===== src/rtl/wb_trace_buffer.sv =====
// Write-back trace buffer: captures timestamped register writes from the MIPS
// write-back stage into a FWFT FIFO and keeps cycle/stall/drop counters for CPI work.
module wb_trace_buffer #(
    parameter int unsigned DEPTH = 16,
    parameter int unsigned CNT_W = 32
) (
    input  logic                       Clock,
    input  logic                       Reset,
    input  logic                       Enable,
    input  logic                       RegWrite_WB,
    input  logic [4:0]                 rDestSelected_WB,
    input  logic [31:0]                regWriteData,
    input  logic [31:0]                PC_In,
    input  logic                       Stall_In,
    input  logic                       Rd_Ready,
    output logic                       Rd_Valid,
    output logic [4:0]                 Rd_Dest,
    output logic [31:0]                Rd_Data,
    output logic [31:0]                Rd_PC,
    output logic [CNT_W-1:0]           Rd_Stamp,
    output logic [$clog2(DEPTH):0]     Count,
    output logic                       Overflow,
    output logic [CNT_W-1:0]           Cycle_Count,
    output logic [CNT_W-1:0]           Stall_Count,
    output logic [CNT_W-1:0]           Drop_Count
);

    localparam int unsigned AW = $clog2(DEPTH);
    localparam int unsigned CW = AW + 1;
    localparam logic [CW-1:0] FULL_CNT = CW'(DEPTH);

    typedef struct packed {
        logic [CNT_W-1:0] stamp;
        logic [4:0]       dest;
        logic [31:0]      data;
        logic [31:0]      pc;
    } entry_t;

    entry_t         mem [DEPTH];
    logic [AW-1:0]  wr_ptr;
    logic [AW-1:0]  rd_ptr;
    entry_t         head;
    entry_t         new_entry;

    logic push;
    logic pop;
    logic full;
    logic store;
    logic drop;

    always_comb begin
        push  = Enable & RegWrite_WB & (rDestSelected_WB != 5'd0);
        full  = (Count == FULL_CNT);
        pop   = Rd_Valid & Rd_Ready;
        // A pop frees the slot in the same edge, so a full FIFO still accepts.
        store = push & (~full | pop);
        drop  = push & full & ~pop;
    end

    always_comb begin
        new_entry.stamp = Cycle_Count;
        new_entry.dest  = rDestSelected_WB;
        new_entry.data  = regWriteData;
        new_entry.pc    = PC_In;
    end

    always_ff @(posedge Clock) begin
        if (store) begin
            mem[wr_ptr] <= new_entry;
        end
    end

    always_ff @(posedge Clock) begin
        if (Reset) begin
            wr_ptr <= '0;
            rd_ptr <= '0;
            Count  <= '0;
        end else begin
            if (store) begin
                wr_ptr <= wr_ptr + AW'(1);
            end
            if (pop) begin
                rd_ptr <= rd_ptr + AW'(1);
            end
            case ({store, pop})
                2'b10:   Count <= Count + CW'(1);
                2'b01:   Count <= Count - CW'(1);
                default: Count <= Count;
            endcase
        end
    end

    always_ff @(posedge Clock) begin
        if (Reset) begin
            Overflow    <= 1'b0;
            Cycle_Count <= '0;
            Stall_Count <= '0;
            Drop_Count  <= '0;
        end else begin
            if (Enable) begin
                Cycle_Count <= Cycle_Count + CNT_W'(1);
            end
            if (Enable & Stall_In) begin
                Stall_Count <= Stall_Count + CNT_W'(1);
            end
            if (drop) begin
                Overflow   <= 1'b1;
                Drop_Count <= Drop_Count + CNT_W'(1);
            end
        end
    end

    // First-word-fall-through: head is presented straight from storage, zeroed when empty.
    always_comb begin
        Rd_Valid = (Count != '0);
        head     = mem[rd_ptr];
        if (Rd_Valid) begin
            Rd_Dest  = head.dest;
            Rd_Data  = head.data;
            Rd_PC    = head.pc;
            Rd_Stamp = head.stamp;
        end else begin
            Rd_Dest  = '0;
            Rd_Data  = '0;
            Rd_PC    = '0;
            Rd_Stamp = '0;
        end
    end

endmodule

===== config.mk =====
export PLATFORM = ihp-sg13g2
export DESIGN_NAME = wb_trace_buffer
export DESIGN_NICKNAME = d
export VERILOG_FILES = /design/src/rtl/wb_trace_buffer.sv
export SDC_FILE = /design/constraint.sdc
export NUM_CORES = 1
export LEC_CHECK = 0
export BUFFER_PORTS_ARGS = -buffer_cell sg13g2_buf_2
export CAP_MARGIN = 25
export CORE_MARGIN = 20
export CORE_UTILIZATION = 35
export CTS_BUF_LIST = sg13g2_buf_4 sg13g2_buf_8
export DETAILED_ROUTE_END_ITERATION = 8
export PLACE_DENSITY_LB_ADDON = 0.12
export SLEW_MARGIN = 5
export SYNTH_ARGS = -nofsm -noshare
export SYNTH_HDL_FRONTEND = slang
export SYNTH_SLANG_ARGS = --single-unit
export TNS_END_PERCENT = 30

===== constraint.sdc =====
create_clock -name Clock -period 3.1 [get_ports Clock]
set_input_delay 0.465 -clock Clock [delete_from_list [all_inputs] [get_ports Clock]]
set_output_delay 0.465 -clock Clock [all_outputs]
set_load 0.02 [all_outputs]

===== ihp-sg13g2_excerpts/config.mk =====
# Some lines of ihp-sg13g2/config.mk
# A value set with ?= is a default, which the design's own settings replace.
export DONT_USE_CELLS += \
sg13g2_lgcp_1 \
sg13g2_sighold \
sg13g2_slgcp_1 \
sg13g2_dfrbp_2
export IO_PLACER_V ?= Metal2
export IO_PLACER_H ?= Metal3
export MIN_ROUTING_LAYER    ?= Metal2
export MAX_ROUTING_LAYER    ?= Metal5

===== ihp-sg13g2_excerpts/tech.lef =====
# Some lines of ihp-sg13g2/lef/sg13g2_tech.lef
LAYER Metal1
  TYPE ROUTING ;
  DIRECTION HORIZONTAL ;
  PITCH 0.42 ;
  WIDTH 0.16 ;
END Metal1
LAYER Metal2
  TYPE ROUTING ;
  DIRECTION VERTICAL ;
  PITCH 0.48 ;
  WIDTH 0.20 ;
END Metal2
LAYER Metal3
  TYPE ROUTING ;
  DIRECTION HORIZONTAL ;
  PITCH 0.42 ;
  WIDTH 0.20 ;
END Metal3
LAYER Metal4
  TYPE ROUTING ;
  DIRECTION VERTICAL ;
  PITCH 0.48 ;
  WIDTH 0.20 ;
END Metal4
LAYER Metal5
  TYPE ROUTING ;
  DIRECTION HORIZONTAL ;
  PITCH 0.42 ;
  WIDTH 0.20 ;
END Metal5
# Some lines of ihp-sg13g2/lef/sg13g2_stdcell.lef
SITE CoreSite
  CLASS CORE ;
  SIZE 0.48 BY 3.78 ;
END CoreSite

===== ihp-sg13g2_excerpts/setRC.tcl =====
# Some lines of ihp-sg13g2/setRC.tcl
# Resistance in kohm and capacitance in pF, per um of wire. Final timing uses extracted values instead.
set_layer_rc -layer Metal2 -resistance 2.53519E-03 -capacitance 1.69121E-04
set_layer_rc -layer Metal3 -resistance 1.54329E-03 -capacitance 1.82832E-04
set_layer_rc -layer Metal4 -resistance 6.31424E-04 -capacitance 1.66454E-04
set_layer_rc -layer Metal5 -resistance 6.84051E-04 -capacitance 8.57431E-05
set_wire_rc -signal -resistance 2.07259E-03 -capacitance 1.73072E-04
set_wire_rc -clock -resistance 2.48603E-03 -capacitance 1.44812E-04

===== ihp-sg13g2_excerpts/cells.lib =====
/* An excerpt, not the whole library; the values are those that the flow read. It holds, for a
   selection of cell families, the type with the most instances after synthesis (run 1). Some cells
   of the worst setup path after layout (run 1) are included. Delay tables are given for some arcs
   of that path, cut to the rows and columns near its slews and loads. Of an arc's conditions, only
   those that set its delay on the path are kept. The other tables are samples, cut to their first
   index points. Other cells, attributes and tables are omitted. */
/* ihp-sg13g2/lib/sg13g2_stdcell_typ_1p20V_25C.lib */
library (sg13g2_stdcell_typ_1p20V_25C) {
  delay_model : table_lookup;
  capacitive_load_unit (1,pf);
  leakage_power_unit : "1pW";
  time_unit : "1ns";
  voltage_unit : "1V";
  input_threshold_pct_fall : 50;
  input_threshold_pct_rise : 50;
  nom_temperature : 25;
  nom_voltage : 1.2;
  output_threshold_pct_fall : 50;
  output_threshold_pct_rise : 50;
  slew_lower_threshold_pct_fall : 20;
  slew_lower_threshold_pct_rise : 20;
  slew_upper_threshold_pct_fall : 80;
  slew_upper_threshold_pct_rise : 80;
  operating_conditions (sg13g2_stdcell_typ_1p20V_25C) {
    process : 1;
    temperature : 25;
    voltage : 1.2;
  }
  power_lut_template (POWER_7x7ds1) {
    variable_1 : input_transition_time;
    variable_2 : total_output_net_capacitance;
  }
  lu_table_template (TIMING_DELAY_7x7ds1) {
    variable_1 : input_net_transition;
    variable_2 : total_output_net_capacitance;
  }
  power_lut_template (passive_POWER_7x1ds1) {
    variable_1 : input_transition_time;
  }
  cell (sg13g2_and2_1) {
    area : 9.072;
    pin (X) {
      direction : "output";
      function : "(A*B)";
      timing () {
        related_pin : "B";
        timing_sense : positive_unate;
        timing_type : combinational;
        cell_fall (TIMING_DELAY_7x7ds1) {
          index_1 ("0.0186, 0.0966");
          index_2 ("0.001, 0.0234");
          values ( \
            "0.0614448, 0.117965", \
            "0.0973659, 0.155017" \
          );
        }
      }
    }
    pin (A) {
      direction : "input";
      capacitance : 0.00254256;
      rise_capacitance : 0.00254437;
      fall_capacitance : 0.00254074;
    }
    pin (B) {
      direction : "input";
      capacitance : 0.00253612;
      rise_capacitance : 0.0025895;
      fall_capacitance : 0.00248274;
    }
  }
  cell (sg13g2_buf_1) {
    area : 7.2576;
    cell_leakage_power : 110.317;
    pin (X) {
      direction : "output";
      function : "A";
    }
    pin (A) {
      direction : "input";
      capacitance : 0.00226339;
      rise_capacitance : 0.00229273;
      fall_capacitance : 0.00223405;
    }
  }
  cell (sg13g2_buf_2) {
    area : 9.072;
    pin (X) {
      direction : "output";
      function : "A";
      timing () {
        related_pin : "A";
        timing_sense : positive_unate;
        timing_type : combinational;
        cell_rise (TIMING_DELAY_7x7ds1) {
          index_1 ("0.174, 0.3294, 0.6408");
          index_2 ("0.078, 0.1296, 0.216");
          values ( \
            "0.234213, 0.306203, 0.42641", \
            "0.272788, 0.344359, 0.46425", \
            "0.330368, 0.401223, 0.520785" \
          );
        }
        cell_fall (TIMING_DELAY_7x7ds1) {
          index_1 ("0.0186, 0.0966");
          index_2 ("0.001, 0.0468, 0.078");
          values ( \
            "0.0610477, 0.122568, 0.157706", \
            "0.0973287, 0.160149, 0.195372" \
          );
        }
      }
    }
    pin (A) {
      direction : "input";
      capacitance : 0.00261926;
      rise_capacitance : 0.002663;
      fall_capacitance : 0.00257552;
    }
  }
  cell (sg13g2_dfrbpq_1) {
    area : 48.9888;
    cell_leakage_power : 510.516;
    pin (Q) {
      direction : "output";
      function : "IQ";
      timing () {
        related_pin : "CLK";
        timing_sense : non_unate;
        timing_type : rising_edge;
        cell_rise (TIMING_DELAY_7x7ds1) {
          index_1 ("0.0186, 0.0966");
          index_2 ("0.108, 0.18, 0.3");
          values ( \
            "0.456284, 0.655461, 0.98727", \
            "0.494267, 0.693571, 1.02603" \
          );
        }
      }
    }
    pin (CLK) {
      direction : "input";
      capacitance : 0.00276968;
      rise_capacitance : 0.00296935;
      fall_capacitance : 0.00253673;
      internal_power () {
        rise_power (passive_POWER_7x1ds1) {
          index_1 ("0.0186, 0.0966, 0.174");
          values ( \
            "0.0110468, 0.0106605, 0.0106869" \
          );
        }
      }
    }
    pin (D) {
      direction : "input";
      capacitance : 0.00141962;
      rise_capacitance : 0.00140953;
      fall_capacitance : 0.00142972;
    }
    pin (RESET_B) {
      direction : "input";
      capacitance : 0.00508666;
      rise_capacitance : 0.00509659;
      fall_capacitance : 0.00507838;
    }
    ff (IQ,IQN) {
      clear : "RESET_B'";
      clocked_on : "CLK";
      next_state : "D";
    }
  }
  cell (sg13g2_mux2_1) {
    area : 18.144;
    cell_leakage_power : 246.339;
    pin (X) {
      direction : "output";
      function : "(!S*A0)+(S*A1)";
      internal_power () {
        related_pin : "S";
        rise_power (POWER_7x7ds1) {
          index_1 ("0.0186, 0.0966, 0.174");
          index_2 ("0.001, 0.0234, 0.039");
          values ( \
            "0.00907677, 0.00945737, 0.00948487", \
            "0.00898543, 0.00934673, 0.00940513", \
            "0.00895423, 0.00924473, 0.00930633" \
          );
        }
      }
    }
    pin (A0) {
      direction : "input";
      capacitance : 0.00278055;
      rise_capacitance : 0.00282301;
      fall_capacitance : 0.00273808;
    }
    pin (A1) {
      direction : "input";
      capacitance : 0.00288461;
      rise_capacitance : 0.0029269;
      fall_capacitance : 0.00284232;
    }
    pin (S) {
      direction : "input";
      capacitance : 0.00505031;
      rise_capacitance : 0.00509659;
      fall_capacitance : 0.00500403;
    }
  }
  cell (sg13g2_mux4_1) {
    area : 38.1024;
    pin (X) {
      direction : "output";
      function : "(A0*(!S0*!S1))+(A1*(S0*!S1))+(A2*(!S0*S1))+(A3*(S0*S1))";
      timing () {
        related_pin : "S0";
        timing_sense : negative_unate;
        timing_type : combinational;
        when : "(A2 * !A3 * S1)";
        cell_fall (TIMING_DELAY_7x7ds1) {
          index_1 ("0.0966, 0.174, 0.3294");
          index_2 ("0.001, 0.0234");
          values ( \
            "0.234428, 0.315231", \
            "0.259685, 0.3404", \
            "0.296848, 0.377372" \
          );
        }
      }
    }
    pin (A0) {
      direction : "input";
      capacitance : 0.0027824;
      rise_capacitance : 0.00282588;
      fall_capacitance : 0.00273892;
    }
    pin (A1) {
      direction : "input";
      capacitance : 0.00275974;
      rise_capacitance : 0.00280055;
      fall_capacitance : 0.00271894;
    }
    pin (A2) {
      direction : "input";
      capacitance : 0.00278105;
      rise_capacitance : 0.0028228;
      fall_capacitance : 0.0027393;
    }
    pin (A3) {
      direction : "input";
      capacitance : 0.00284281;
      rise_capacitance : 0.00288339;
      fall_capacitance : 0.00280222;
    }
    pin (S0) {
      direction : "input";
      capacitance : 0.00824878;
      rise_capacitance : 0.00983066;
      fall_capacitance : 0.0066669;
    }
    pin (S1) {
      direction : "input";
      capacitance : 0.00501805;
      rise_capacitance : 0.0050733;
      fall_capacitance : 0.0049628;
    }
  }
}

**Word level (Yosys, flattened, before mapping)**

Memory sizes are Yosys's and may differ from the RTL's. A register that Yosys moved wholly into a read port is not among the register bits.
Cells that the tools add are included.

- Flip-flop bits (word level): 110
- Memory bits (writable): 1616
- Input port bits: 75
- Output and inout port bits: 204
- Logic and storage cells: 40
- Memories: 1

Memories:

| name | depth | bits a word | rd ports | clocked after memory_dff | wr ports | RTL line | text |
|---|---|---|---|---|---|---|---|
| mem | 16 | 101 | 1 | 1 | 1 | 39 | `entry_t mem [DEPTH];` |

- Add/sub/neg operators: 7
- Eq/ne operators: 3
- Muxes and demuxes: 9
- Bitwise gates (word level): 10
- Reductions and logical operators: 3

Operators with widths:

| operator | number |
|---|---|
| 32-bit by 1-bit adder with 32-bit output (second input constant) | 3 |
| 32-bit 2-to-1 mux | 3 |
| 5-bit case mux with 2 select lines | 1 |
| 5-bit nonzero test | 2 |
| 4-bit by 1-bit adder with 4-bit output (second input constant) | 2 |
| 4-bit 2-to-1 mux | 2 |
| 1-bit bitwise AND | 7 |
| 5-bit by 1-bit adder with 5-bit output (second input constant) | 1 |
| 5-bit == test (second input constant) | 1 |
| 5-bit 2-to-1 mux | 1 |
| 5-bit by 1-bit subtractor with 5-bit output (second input constant) | 1 |
| 2-bit by 1-bit == test with 1-bit output (second input constant) | 1 |
| 2-bit == test (second input constant) | 1 |
| 1-bit 2-to-1 mux | 2 |
| 1-bit NOT | 2 |
| 2-bit nonzero test | 1 |
| 1-bit bitwise OR | 1 |

**Depth between registers and ports, before layout**

Gate-level depths: netlist (run 1).

- Depth in word-level cells: 6
- Mapped depth: 12
- Mapped depth without buffers: 5

**Worst setup path before layout (run 1)**

No wires, ideal clock.

- Path kind: register to output
- From: register with a tool-made name
- To: output port Rd_Data[0]
- Arrival time: 1.188 ns
- Required time: 2.635 ns
- Path slack: 1.447 ns
- Stages on the path, launching flop included: 7
- Path buffers: 3
- Path through: dfrbpq_1 buf_2 buf_2 buf_2 mux4_1 mux4_1 and2_1

RTL lines:

| item | RTL line | text |
|---|---|---|
| end, declared | 18 | `output logic [31:0] Rd_Data,` |

**Cells and area after synthesis (run 1), for the excerpt's cell types**

Cells by type:

| library cell | number | area (um^2) |
|---|---|---|
| dfrbpq_1 | 1730 | 84750.6 |
| mux2_1 | 1604 | 29103.0 |
| mux4_1 | 505 | 19241.7 |
| buf_1 | 329 | 2387.8 |
| and2_1 | 116 | 1052.4 |
| buf_2 | 85 | 771.1 |
| types not in the excerpt (28) | 734 | 11851.5 |
| total | 5103 | 149158.1 |

**Cell delays on the worst setup path of the routed design (run 1)**

With extracted wires. A load is pins plus wire; the timer also models wire resistance, so a delay can differ from the table's value at that load.

- Path kind: register to output
- Clock arrival at the launching flip-flop: 0.5161 ns

Arc by arc:

| library cell | timing arc | transitions | input wire delay (ns) | input slew (ns) | load (pF) | arc delay (ns) | output arrival (ns) |
|---|---|---|---|---|---|---|---|
| dfrbpq_1 | CLK to Q | rise to rise | 0.0000 | 0.0308 | 0.1254 | 0.5073 | 1.0234 |
| buf_2 | A to X | rise to rise | 0.0046 | 0.5085 | 0.1506 | 0.4035 | 1.4315 |
| buf_2 | A to X | rise to rise | 0.0035 | 0.3119 | 0.1251 | 0.3320 | 1.7669 |
| mux4_1 | S0 to X | rise to fall | 0.0011 | 0.2601 | 0.0152 | 0.3313 | 2.0994 |
| and2_1 | B to X | fall to fall | 0.0003 | 0.0796 | 0.0031 | 0.0950 | 2.1947 |
| buf_2 | A to X | fall to fall | 0.0000 | 0.0227 | 0.0234 | 0.0928 | 2.2875 |

- Arrival time: 2.2880 ns
- Required time: 2.6350 ns
- Path slack: 0.3470 ns

==> results by stage, run 1 <==
Logic synthesis:
- Summed over its instances, the top area cell type makes up 56.82% of the synthesized netlist area.
- The number of distinct library cells after synthesis is 34.
- The library cell with the largest summed area after synthesis is sg13g2_dfrbpq_1.
- The area of the mapped netlist is 0.1492 mm².
- Sorting the synthesized cells by area gives the leading types as sg13g2_dfrbpq_1, sg13g2_mux2_1, sg13g2_mux4_1.
- The count of state elements after synthesis is about 1.7k.
- The proportion of synthesized chip area in sequential cells is 56.82%.
- The synthesis warning total is 1.
- The gate count of the mapped netlist is 5103.
- After synthesis, the mean cell area works out to slightly below 30 µm².

CTS:
- The CTS tree is built.
- Clock-pin slew was measured on the worst setup and hold paths at about 0.030 ns.
- The number of buffers inserted during clock tree synthesis is 266.
- CTS placed an instance of sg13g2_buf_8 at the clock tree root.
- The maximum level of the CTS H-tree is 5.
- For this design, the sink count on the clock tree is roughly 1.7k.
- Post-CTS timing repair inserted 0 buffers for setup.
- The maximum clock path buffer count is 4.
- The later-pin clock latency in the skew report is 0.53 ns.

Power and ir drop:
- The proportion of total power due to net switching is between 15 and 20%.
- Power comes to just under 50000 µW.
- Of the total power, the clock network draws between 20 and 30%.
- The share of total power in sequential cells is 64.5%.
- The leakage power of the design is ~17 µW.
- The internal power of the cells totals 40530 µW.
- In this run the power density over the cells is roughly 290 mW/mm².
- For this design the total switching power over the nets is 8834 µW.
- The combinational share of power is roughly a tenth.
- The worst-case IR drop observed on VDD is roughly 0.0059 V.

Critical path:
- The endpoint type of the worst setup path is an output pin.
- The endpoint required time on the critical path is 2.63 ns.
- Broken down by cell family, the worst path's largest delay share belongs to buffers and inverters.
- The critical path goes through buf_2 > buf_2 > mux4_1 > and2_1 > buf_2.
- The maximum fanout count along the critical path is 8.
- The element type at the critical path start is a flop.
- By instance count, the cell type seen most on the critical path is sg13g2_buf_2.
- The type of the worst setup path is reg2out.
- The library cell contributing the largest single delay on the critical path is sg13g2_dfrbpq_1.
- Data arrives at the worst endpoint at 2.29 ns.
- The combined buffer and inverter count along the critical path is 3.
- The delay of the slowest cell on the worst path is between 0.5 and 0.6 ns.

Run status:
- The flow ran to the end, but the final reports show violations.
- The checks that failed: fanout limit.

Finish:
- The post-layout instance count excluding filler cells is 7598.
- The area taken by flip-flops and latches is 0.08475 mm².
- Cells fill 39.97% of the core in the end.
- The post-route netlist has 11.13% of its cells at a drive strength greater than 1.
- The net count reported at finish is 7660.
- Fill cells in the final layout number 24.69k.
- The layout overhead on the synthesized area is 12.98%.
- The footprint of the multi-input gates is 0.05436 mm².

Drt:
- The wire length on Metal3 is 149700 µm.
- The mean routed wirelength per cell is 39.37 µm.
- After detailed routing, the number of vias per cell comes to 5.838.
- The Metal4 routed wirelength is 975 µm.
- The final wirelength is 299100 µm.
- The violation count after the first detailed-route iteration is 1247.
- The detailed router placed 44.36k vias in this run.
- The detail route stage leaves a number of antenna-violating nets equal to 0.
- The detailed-routing iteration count for the pre-antenna-repair pass is 4.
- The routed length on Metal2 is 148500 µm.
- The remaining design rule violation count is 0.

Die:
- The die area is 0.4800 mm².
- The number of standard-cell rows in the floorplan is 171.
- The number of well taps is 0.
- Measured along the x axis, the die boundary spans 692.8 µm.
- The floorplan step set the die height to 692.8 µm.
- The initial utilization of the core area, before any placement, comes to 35.38%.
- The number of placed I/O pins is 279.
- The area of the core region is ~0.42 mm².

GRT:
- The initial antenna violation count is 4.
- Entering global routing, the biggest net connects 17 pins.
- In the global route stage, overall resource usage came out at under 10%.
- The first-pass GRT wire length is 431100 µm.
- The total global routing overflow is 0.
- The via count of the first global-routing pass is just over 50k.

STA:
- Setup repair after global routing left no endpoint under its margin.
- Dividing the final minimum period by the clock period gives 88.81%.
- The hold violation total from the final report is 0.
- Based on the critical path, the design can be clocked at up to 363.2 MHz.
- The total setup violations reported at the end of the flow is 0.
- The transition time at the pin with the least slew margin is ~0.74 ns.
- The setup total negative slack is 0 ns.
- The tightest hold path in the finished design has a slack of 0.1581 ns.
- The clock arrives with 0.01409 ns of skew.
- The max-fanout violation count was 2.
- The normalized max-slew margin is 70.62%.
- The max-slew violation total from the final report is 0.
- Subtracting the final worst setup slack from the clock period gives 2.753 ns.

Placed design:
- The post-placement cell count is 7276.
- The HPWL after detailed placement is 224500 µm.
- The global placement routability congestion is 0.4957.
- During placement, the flow inserted port buffers numbering 278.

Hold path:
- The class of the most critical hold timing path is in2reg.

Flow run:
- The number of max-cap violations is 0.
==> layer usage <==
metal,vias up,track usage (%),share of wire [%]
Metal1,23810,-,-
Metal4,2,0.01688,0.33
Metal2,20390,16.98,50
Metal5,-,0,0.0047
Metal3,146,14.55,50
==> final cells by class <==
| type | instances | area share (%) |
|---|---|---|
| clock buffers | 273 | 3.821 |
| repair buffers | 1117 | 6.066 |
| inverters | 26 | 0.08506 |
| multi-input cells | 2714 | 32.26 |
| diodes | 3 | 0.009690 |
| flip-flops and latches | 1730 | 50.29 |
| tie cells | 1730 | 7.450 |
| clock inverters | 5 | 0.01723 |
==> state kept, by name, indices dropped and copies added, names as in the netlist, named ones only <==
register	count
Count	5
Cycle_Count	32
Drop_Count	32
Overflow	1
Stall_Count	32
mem	1616
rd_ptr	4
wr_ptr	4
==> timing repair <==
item                                   CTS  global route
pin swaps                                0             0
endpoints found under the hold margin   28            35
setup endpoints to repair               23            27
hold buffers                            22            19
gates resized for setup                  1             2
==> cells in the mapped netlist (all sizes together) <==
master / count
or2: 1
inv: 26
nand4: 38
a221oi: 1
and3: 10
a22oi: 3
nor2b: 15
nor2: 96
or3: 16
or4: 4
nand3: 38
xnor2: 40
a21o: 2
mux4: 505
dfrbpq: 1730
a21oi: 25
tiehi: 1
and2: 116
nor3: 14
xor2: 35
nand2: 70
and4: 15
mux2: 1604
buf: 632
nor4: 18
o21ai: 48
==> placed cells by master, fill, tap and decap left out, types with 48 or more instances in the layout <==
cell type,n
sg13g2_tiehi,1730
sg13g2_dfrbpq_1,1728
sg13g2_mux2_1,1604
sg13g2_buf_1,525
sg13g2_mux4_1,505
sg13g2_buf_2,466
sg13g2_buf_8,304
sg13g2_and2_1,116
sg13g2_nor2_1,96
sg13g2_nand2_1,61
sg13g2_buf_4,54
sg13g2_o21ai_1,48
==> cells by family after synthesis <==
kind of cell	Yosys count	synth area share, %
mux	2109	32.41
flops	1730	56.82
buf+inv	658	6.732
simple gates	451	2.810
compound gates	79	0.4926
xor+xnor	75	0.7299
other cells	1	0.004866
==> through the flow <==
stage / instance area [µm²] / setup slack [ns]
detailed placement: 161400 / 0.4219
global placement: 161400 / 0.4749
global route: 168500 / 0.02679
finish: 168500 / 0.3470
CTS: 168200 / 0.03288
floorplan: 161700 / 1.447
==> power by group through the flow <==
stage	Combinational, µW	Clock (µW)	Sequential [µW]
after detailed placement	5270	0	32200
after global routing	5720	13400	31900
after CTS	5320	12600	31900
after floorplan	3480	0	32000
after global placement	5280	0	32200
final	5150	12400	31900
==> worst register-to-register path: cells and delay by family, from the launching register on <==
family / cells / stage delay, ns
DFF: 1 / 0.24
buffers and inverters: 2 / 0.52
muxes: 1 / 0.21
and+or+nand+nor: 3 / 1.00
AOI/OAI and AO/OA: 1 / 0.33
==> final timing paths <==
path	start	end	slack [ns]	cells past startpoint
max	flop	Rd_Stamp[18]	0.35	5
min	PC_In[10]	mem[6][10]	0.16	2
max reg2reg	Count[1]	mem[8][87]	0.68	7
min reg2reg	mem[0][72]	mem[0][72]	0.29	2
Power figures use the tool's default switching activity.
==> run 2, diff against run 1 <==
--- a/config.mk
+++ b/config.mk
@@ -7,6 +7,7 @@
 export LEC_CHECK = 0
 export BUFFER_PORTS_ARGS = -buffer_cell sg13g2_buf_2
 export CAP_MARGIN = 25
+export CORE_ASPECT_RATIO = 0.9
 export CORE_MARGIN = 20
 export CORE_UTILIZATION = 35
 export CTS_BUF_LIST = sg13g2_buf_4 sg13g2_buf_8
==> run 2 against run 1 <==
Net effect: the flow still finishes with violations (fanout limit); first-iteration DRC count rose by 6.3%; sequential share of layout area is 0.055 points higher; maximum frequency is 0.61% higher; sequential cell count unchanged.
==> results by stage, run 2 (synthesized netlist as in run 1, its figures left out) <==
Die:
- The number of placed I/O pins is 279 (unchanged).
- The chip height is 659.3 µm (-4.8%).
- The number of standard-cell rows in the floorplan is 163 (-4.7%).
- The horizontal extent of the die came to 728.1 µm (+5.1%).
- The die area is 0.4801 mm² (about the same).
- The number of well taps is 0 (unchanged).
- The effective utilization at floorplan is 35.19% (-0.18 points).
- The area of the core region is 0.4238 mm² (+0.51%).

Critical path:
- The endpoint required time on the critical path is 2.63 ns (about the same).
- The maximum fanout count along the critical path is 8 (unchanged).
- The worst setup path is captured at an output pin.
- The combined buffer and inverter count along the critical path was 5 (+2).
- The type of the worst setup path is reg2out.
- For this design, the slowest cell found on the critical path is sg13g2_dfrbpq_2.
- The delay of the slowest cell on the worst path came to 0.31 ns (-0.20 ns).
- The data arrival at the endpoint of the critical path was 2.27 ns (-0.02 ns).
- Traced cell by cell, the critical path runs through buf_8 > buf_8 > buf_2 > buf_2 > mux4_1 > mux4_1 > and2_1 > buf_2.
- On the critical path the largest part of the delay comes from buffers and inverters.
- The cell seen most often among critical-path stages is sg13g2_buf_2.
- The element type at the critical path start is a flop.

CTS:
- The CTS tree is built.
- The later-pin clock latency in the skew report was 0.53 ns (about the same).
- The clock-pin slew of the registers on the worst-case setup and hold paths is 0.03 ns (about the same).
- The TritonCTS sink count is 1730 (unchanged).
- The maximum clock path buffer count is 4 (unchanged).
- The maximum level of the CTS H-tree is 5 (unchanged).
- The number of buffers inserted during clock tree synthesis is 267 (+0.38%).
- In this run the clock root is driven by a sg13g2_buf_8.

STA:
- The worst clock skew is 0.01238 ns (-0.001707 ns).
- The normalized max-slew margin came to 70.31% (-0.31 points).
- The transition time at the pin with the least slew margin is 0.7445 ns (+0.007757 ns).
- The hold violation total from the final report is 0 (unchanged).
- The share of the cycle needed by the critical path after routing came to 88.27% (-0.54 points).
- The max-fanout violation count was 1 (-1).
- The maximum clock frequency is 365.5 MHz (+0.61%).
- The setup total negative slack is 0 ns (unchanged).
- The hold slack is 0.1682 ns (+0.01007 ns).
- The max-slew violation total from the final report is 0 (unchanged).
- The final critical path time including I/O delays and setup is 2.736 ns (-0.01671 ns).
- Setup repair after global routing left no endpoint under its margin.
- The total setup violations reported at the end of the flow is 0 (unchanged).

Flow run:
- The number of max-cap violations is 0 (unchanged).

Hold path:
- The worst hold path belongs to the class in2reg.

Drt:
- The final wirelength is 298500 µm (-0.19%).
- The detailed-routing iteration count for the pre-antenna-repair pass is 4 (unchanged).
- The per-cell via count in the routed design was 5.833 (about the same).
- The wire length on Metal3 is 150000 µm (+0.20%).
- The violation count after the first detailed-route iteration is 1325 (+6.3%).
- The mean routed wirelength per cell is 39.36 µm (about the same).
- The remaining design rule violation count is 0 (unchanged).
- The highest metal layer carrying signal wires in the routed design is Metal5.
- The via total after detailed routing is 44.25k (-0.25%).
- The remaining number of nets flagged by the antenna check after routing is 0 (unchanged).
- The routed length on Metal2 is 147600 µm (-0.55%).
- The Metal4 routed wirelength is 910 µm (-6.7%).

Finish:
- The top cell types in the final layout, fill and taps aside, are sg13g2_tiehi, sg13g2_dfrbpq_1, sg13g2_mux2_1.
- The layout overhead on the synthesized area is 12.86%.
- The net count reported at finish was 7648 (-0.16%).
- The register ranked first by flip-flop count is mem.
- The share of final-layout standard cells stronger than drive strength 1 is 10.57% (-0.55 points).
- The most common library cell in the layout ignoring fill and taps is sg13g2_tiehi.
- The flip-flop count of the largest register, all copies and words added is 1616 (unchanged).

Run status:
- The final reports fail on fanout limit.
- The run finished, with violations left.

Placed design:
- The HPWL after detailed placement came to 222900 µm (-0.70%).
- The number of port buffers is 278 (unchanged).
- The global placement routability congestion is 0.5074 (+2.4%).

Power and ir drop:
- The power per standard cell area is 293.7 mW/mm² (+0.24%).
- The leakage power of the design was 16.95 µW (+0.96%).
- The worst ir drop on vdd is 0.004139 V (-30%).

GRT:
- The maximum number of pins on one net before global-route repair came to 17 (unchanged).
- The via count of the first global-routing pass came to 50.49k (-0.54%).
- The initial antenna violation count was 8 (+4).
- The total global routing overflow is 0 (unchanged).
- The first-pass GRT wire length is 430000 µm (-0.25%).
- The total routing usage reported by global routing is 7.848% (about the same).
==> run 2: power by group <==
part / internal, µW / switching [µW] / total [µW]
clock: 6500 / 5870 / 12400
combinational: 2550 / 2650 / 5200
sequential: 31500 / 364 / 31900
total: 40500 / 8890 / 49400
==> run 2: area by class of cell <==
cell class,count,area [µm²]
diodes,1,5.443
clock buffers,273,6439
clock inverters,7,50.80
fillers,24790,255500
inverters,26,143.3
multi-input cells,2714,54360
flip-flops and latches,1730,84750
tie cells,1730,12560
repair buffers,1104,10030
==> run 2: timing repair <==
action | CTS | global route
pin swaps | 0 | 1
hold buffers | 24 | 15
setup buffers | 0 | 3
setup endpoints to repair | 2 | 10
resized for setup | 1 | 2
hold endpoints to repair | 39 | 31
==> run 2: through the flow <==
step           setup WS (ns)  cells  area, µm²  total power, µW  util (%)
6_report              0.3637   7585     168300            49450     39.72
5_1_grt              0.04690   7584     168300            51090     39.72
4_1_cts              0.08399   7566     168100            49830     39.66
3_5_place_dp          0.3133   7262     161200            37500     38.03
3_3_place_gp          0.3818   7262     161200            37480     38.03
2_1_floorplan          1.447   6832     161700            35520         -
==> run 2: path summary, 6_finish.rpt <==
path | from | end | slack (ns) | cells past startpoint
worst max register to register | Count[1] | mem[11][86] | 0.77 | 8
worst max-delay path | flop | Rd_Stamp[9] | 0.36 | 8
worst min-delay path | regWriteData[6] | mem[12][38] | 0.17 | 2
worst min register to register | mem[0][66] | mem[0][66] | 0.28 | 2
==> run 2: routing by layer <==
layer	vias up	GRT usage, %
Metal5	-	0
Metal3	128	14.54
Metal2	20300	17.00
Metal1	23820	-
Metal4	2	0
==> run 3, diff against run 2 <==
--- a/config.mk
+++ b/config.mk
@@ -8,7 +8,6 @@
 export BUFFER_PORTS_ARGS = -buffer_cell sg13g2_buf_2
 export CAP_MARGIN = 25
 export CORE_ASPECT_RATIO = 0.9
-export CORE_MARGIN = 20
 export CORE_UTILIZATION = 35
 export CTS_BUF_LIST = sg13g2_buf_4 sg13g2_buf_8
 export DETAILED_ROUTE_END_ITERATION = 8
==> run 3 against run 2 <==
Net effect: clock skew rose by 0.0050 ns; critical endpoint is now Rd_Stamp[17]; sequential share of layout area rose by 0.089 points; routed wire length rose by 0.27%; clock power barely moved; first-iteration DRC count fell by 12%; setup slack got worse by 0.044 ns; critical path depth did not move; die area fell by 1.4%; sequential cell count did not move; worst hold slack got worse by 0.0062 ns; the run still ends with fanout limit unresolved.
==> results by stage, run 3 (synthesized netlist as in run 1, its figures left out) <==
Run status:
- The run finished, with violations left.
- The final reports fail on fanout limit.

Finish:
- The post-layout instance area came to 0.1680 mm² (-0.18%).
- In the layout the commonest cells are sg13g2_dfrbpq_1, sg13g2_tiehi, sg13g2_mux2_1.
- The flip-flop count of the largest register, all copies and words added is 1616 (unchanged).
- The register ranked first by flip-flop count is mem.
- The end-of-flow core utilization is 39.65% (-0.072 points).
- The area growth from synthesis to layout is 12.66%.
- The share of final-layout standard cells stronger than drive strength 1 is 10.14% (-0.43 points).
- The net count reported at finish is 7648 (unchanged).

Critical path:
- The endpoint type of the worst setup path is an output pin.
- The critical path in this run is classified as reg2out.
- The delay of the slowest cell on the worst path is 0.33 ns (+0.02 ns).
- The combined buffer and inverter count along the critical path came to 5 (unchanged).
- The worst setup path is launched from a flop.
- The maximum fanout count along the critical path is 8 (unchanged).
- Walking the worst path, the cells encountered are buf_8 > buf_2 > buf_1 > buf_1 > mux4_1 > mux4_1 > and2_1 > buf_2.
- The data arrival at the endpoint of the critical path is 2.31 ns (+0.04 ns).
- The endpoint required time on the critical path is 2.63 ns (about the same).
- The library cell contributing the largest single delay on the critical path is sg13g2_buf_1.
- The category of cells accounting for the largest share of critical-path delay is buffers and inverters.

STA:
- Setup repair after global routing could not meet its margin everywhere.
- The max-fanout violation count is 1 (unchanged).
- The worst clock skew was 0.01736 ns (+0.004974 ns).
- The hold slack was 0.1620 ns (-0.006153 ns).
- The max-slew violation total from the final report is 0 (unchanged).
- The transition time at the pin with the least slew margin is 0.5864 ns (-0.1582 ns).
- The normalized max-slew margin is 76.61% (+6.3 points).
- The share of the cycle needed by the critical path after routing is 89.67% (+1.4 points).
- The hold violation total from the final report is 0 (unchanged).
- The post-route worst setup slack came to 0.3202 ns (-0.04350 ns).
- The total setup violations reported at the end of the flow was 0 (unchanged).
- The maximum clock frequency is 359.7 MHz (-1.6%).
- The final critical path time including I/O delays and setup is 2.780 ns (+0.04350 ns).

GRT:
- The via count of the first global-routing pass was 50.66k (+0.33%).
- The total global routing overflow is 0 (unchanged).
- The first-pass GRT wire length is 431100 µm (+0.25%).
- The initial antenna violation count is 8 (unchanged).
- The total routing usage reported by global routing is 8.003% (+0.16 points).
- The maximum number of pins on one net before global-route repair is 17 (unchanged).

Drt:
- The detailed-routing iteration count for the pre-antenna-repair pass was 4 (unchanged).
- The final wirelength came to 299300 µm (+0.27%).
- The remaining number of nets flagged by the antenna check after routing is 0 (unchanged).
- The per-cell via count in the routed design was 5.867 (+0.57%).
- The Metal4 routed wirelength is 1018 µm (+12%).
- The violation count after the first detailed-route iteration is 1164 (-12%).
- The remaining design rule violation count is 0 (unchanged).
- The via total after detailed routing is 44.49k (+0.55%).
- The routed length on Metal2 was 148900 µm (+0.83%).
- The mean routed wirelength per cell is 39.47 µm (+0.28%).
- The wire length on Metal3 is 149400 µm (-0.39%).

CTS:
- The number of buffers inserted during clock tree synthesis came to 266 (-0.37%).
- The TritonCTS sink count came to 1730 (unchanged).
- The maximum level of the CTS H-tree was 5 (unchanged).
- The count of buffers added by post-CTS timing repair for setup is 0 (unchanged).
- The cell sitting at the root of the clock tree is a sg13g2_buf_8.
- The clock-pin slew of the registers on the worst-case setup and hold paths is 0.03 ns (about the same).
- The CTS tree is built.
- The maximum clock path buffer count came to 4 (unchanged).
- The later-pin clock latency in the skew report is 0.53 ns (about the same).

Hold path:
- The class of the most critical hold timing path is in2reg.

Power and ir drop:
- The overall power after layout is 49330 µW (-0.23%).
- The power per standard cell area was 293.6 mW/mm² (about the same).
- The worst ir drop on vdd is 0.004353 V (+5.2%).
- The leakage power of the design came to 16.95 µW (about the same).

Flow run:
- The number of max-cap violations came to 0 (unchanged).

Placed design:
- The cell area reported after detailed placement was 0.1611 mm² (about the same).
- The worst slack at placement is 0.4712 ns (+0.1579 ns).
- The HPWL after detailed placement is 223700 µm (+0.33%).
- The global placement routability congestion is 0.4894 (-3.5%).
- The number of port buffers is 278 (unchanged).

Die:
- The number of placed I/O pins is 279 (unchanged).
- The die area was 0.4732 mm² (-1.4%).
- The number of well taps was 0 (unchanged).
- The horizontal extent of the die is 723.1 µm (-0.69%).
- The chip height is 654.3 µm (-0.76%).
- The effective utilization at floorplan is 35.19% (unchanged).
- The number of standard-cell rows in the floorplan is 163 (unchanged).
- The area of the core region came to 0.4238 mm² (unchanged).
run 3: cell types whose count changed in the layout (fill, tap and decap cells not counted), sizes merged:
| cell | previous run | this run |
|---|---|---|
| buf | 1338 | 1348 |
| dlygate4sd3 | 39 | 30 |
| antennanp | 1 | 3 |
| inv | 33 | 29 |
run 3: final cells by class:
cell class	instances	area [µm²]
antenna	3	16.33
clock buffer	273	6439
tie	1730	12560
inverter	26	143.3
timing repair buffer	1105	9749
multi-input combinational	2714	54360
sequential	1730	84750
clock inverter	3	21.77
fill	24870	255800
run 3: report_power, final:
group	switching, µW	total (µW)	internal [µW]
clock	5830	12300	6500
sequential	363	31900	31500
combinational	2630	5140	2510
run 3: path summary, 6_finish.rpt:
path / cells past startpoint / to / start / slack (ns)
worst max-delay path: 8 / Rd_Stamp[17] / flop / 0.32
worst min-delay path: 2 / mem[3][2] / PC_In[2] / 0.16
worst max register to register: 7 / mem[8][25] / Count[0] / 0.82
worst min register to register: 2 / mem[2][72] / mem[2][72] / 0.29
run 3: what timing repair did:
| item | 4_1_cts | 5_1_grt |
|---|---|---|
| hold endpoints to repair | 35 | 16 |
| resized for setup | 0 | 3 |
| hold buffers | 19 | 11 |
| setup endpoints to repair | 0 | 5 |
run 3: per-layer routing:
| metal | part of all wire, % | up-vias | global-route usage (%) |
|---|---|---|---|
| Metal5 | 0.020 | - | 0 |
| Metal2 | 50 | 20550 | 17.46 |
| Metal4 | 0.34 | 10 | 0 |
| Metal1 | - | 23810 | - |
| Metal3 | 50 | 129 | 14.70 |
run 3: through the flow:
step | instances | setup TNS (ns)
floorplan | 6832 | 0
global placement | 7275 | 0
detailed placement | 7275 | 0
CTS | 7570 | 0
global route | 7584 | -0.00003775
finish | 7584 | 0
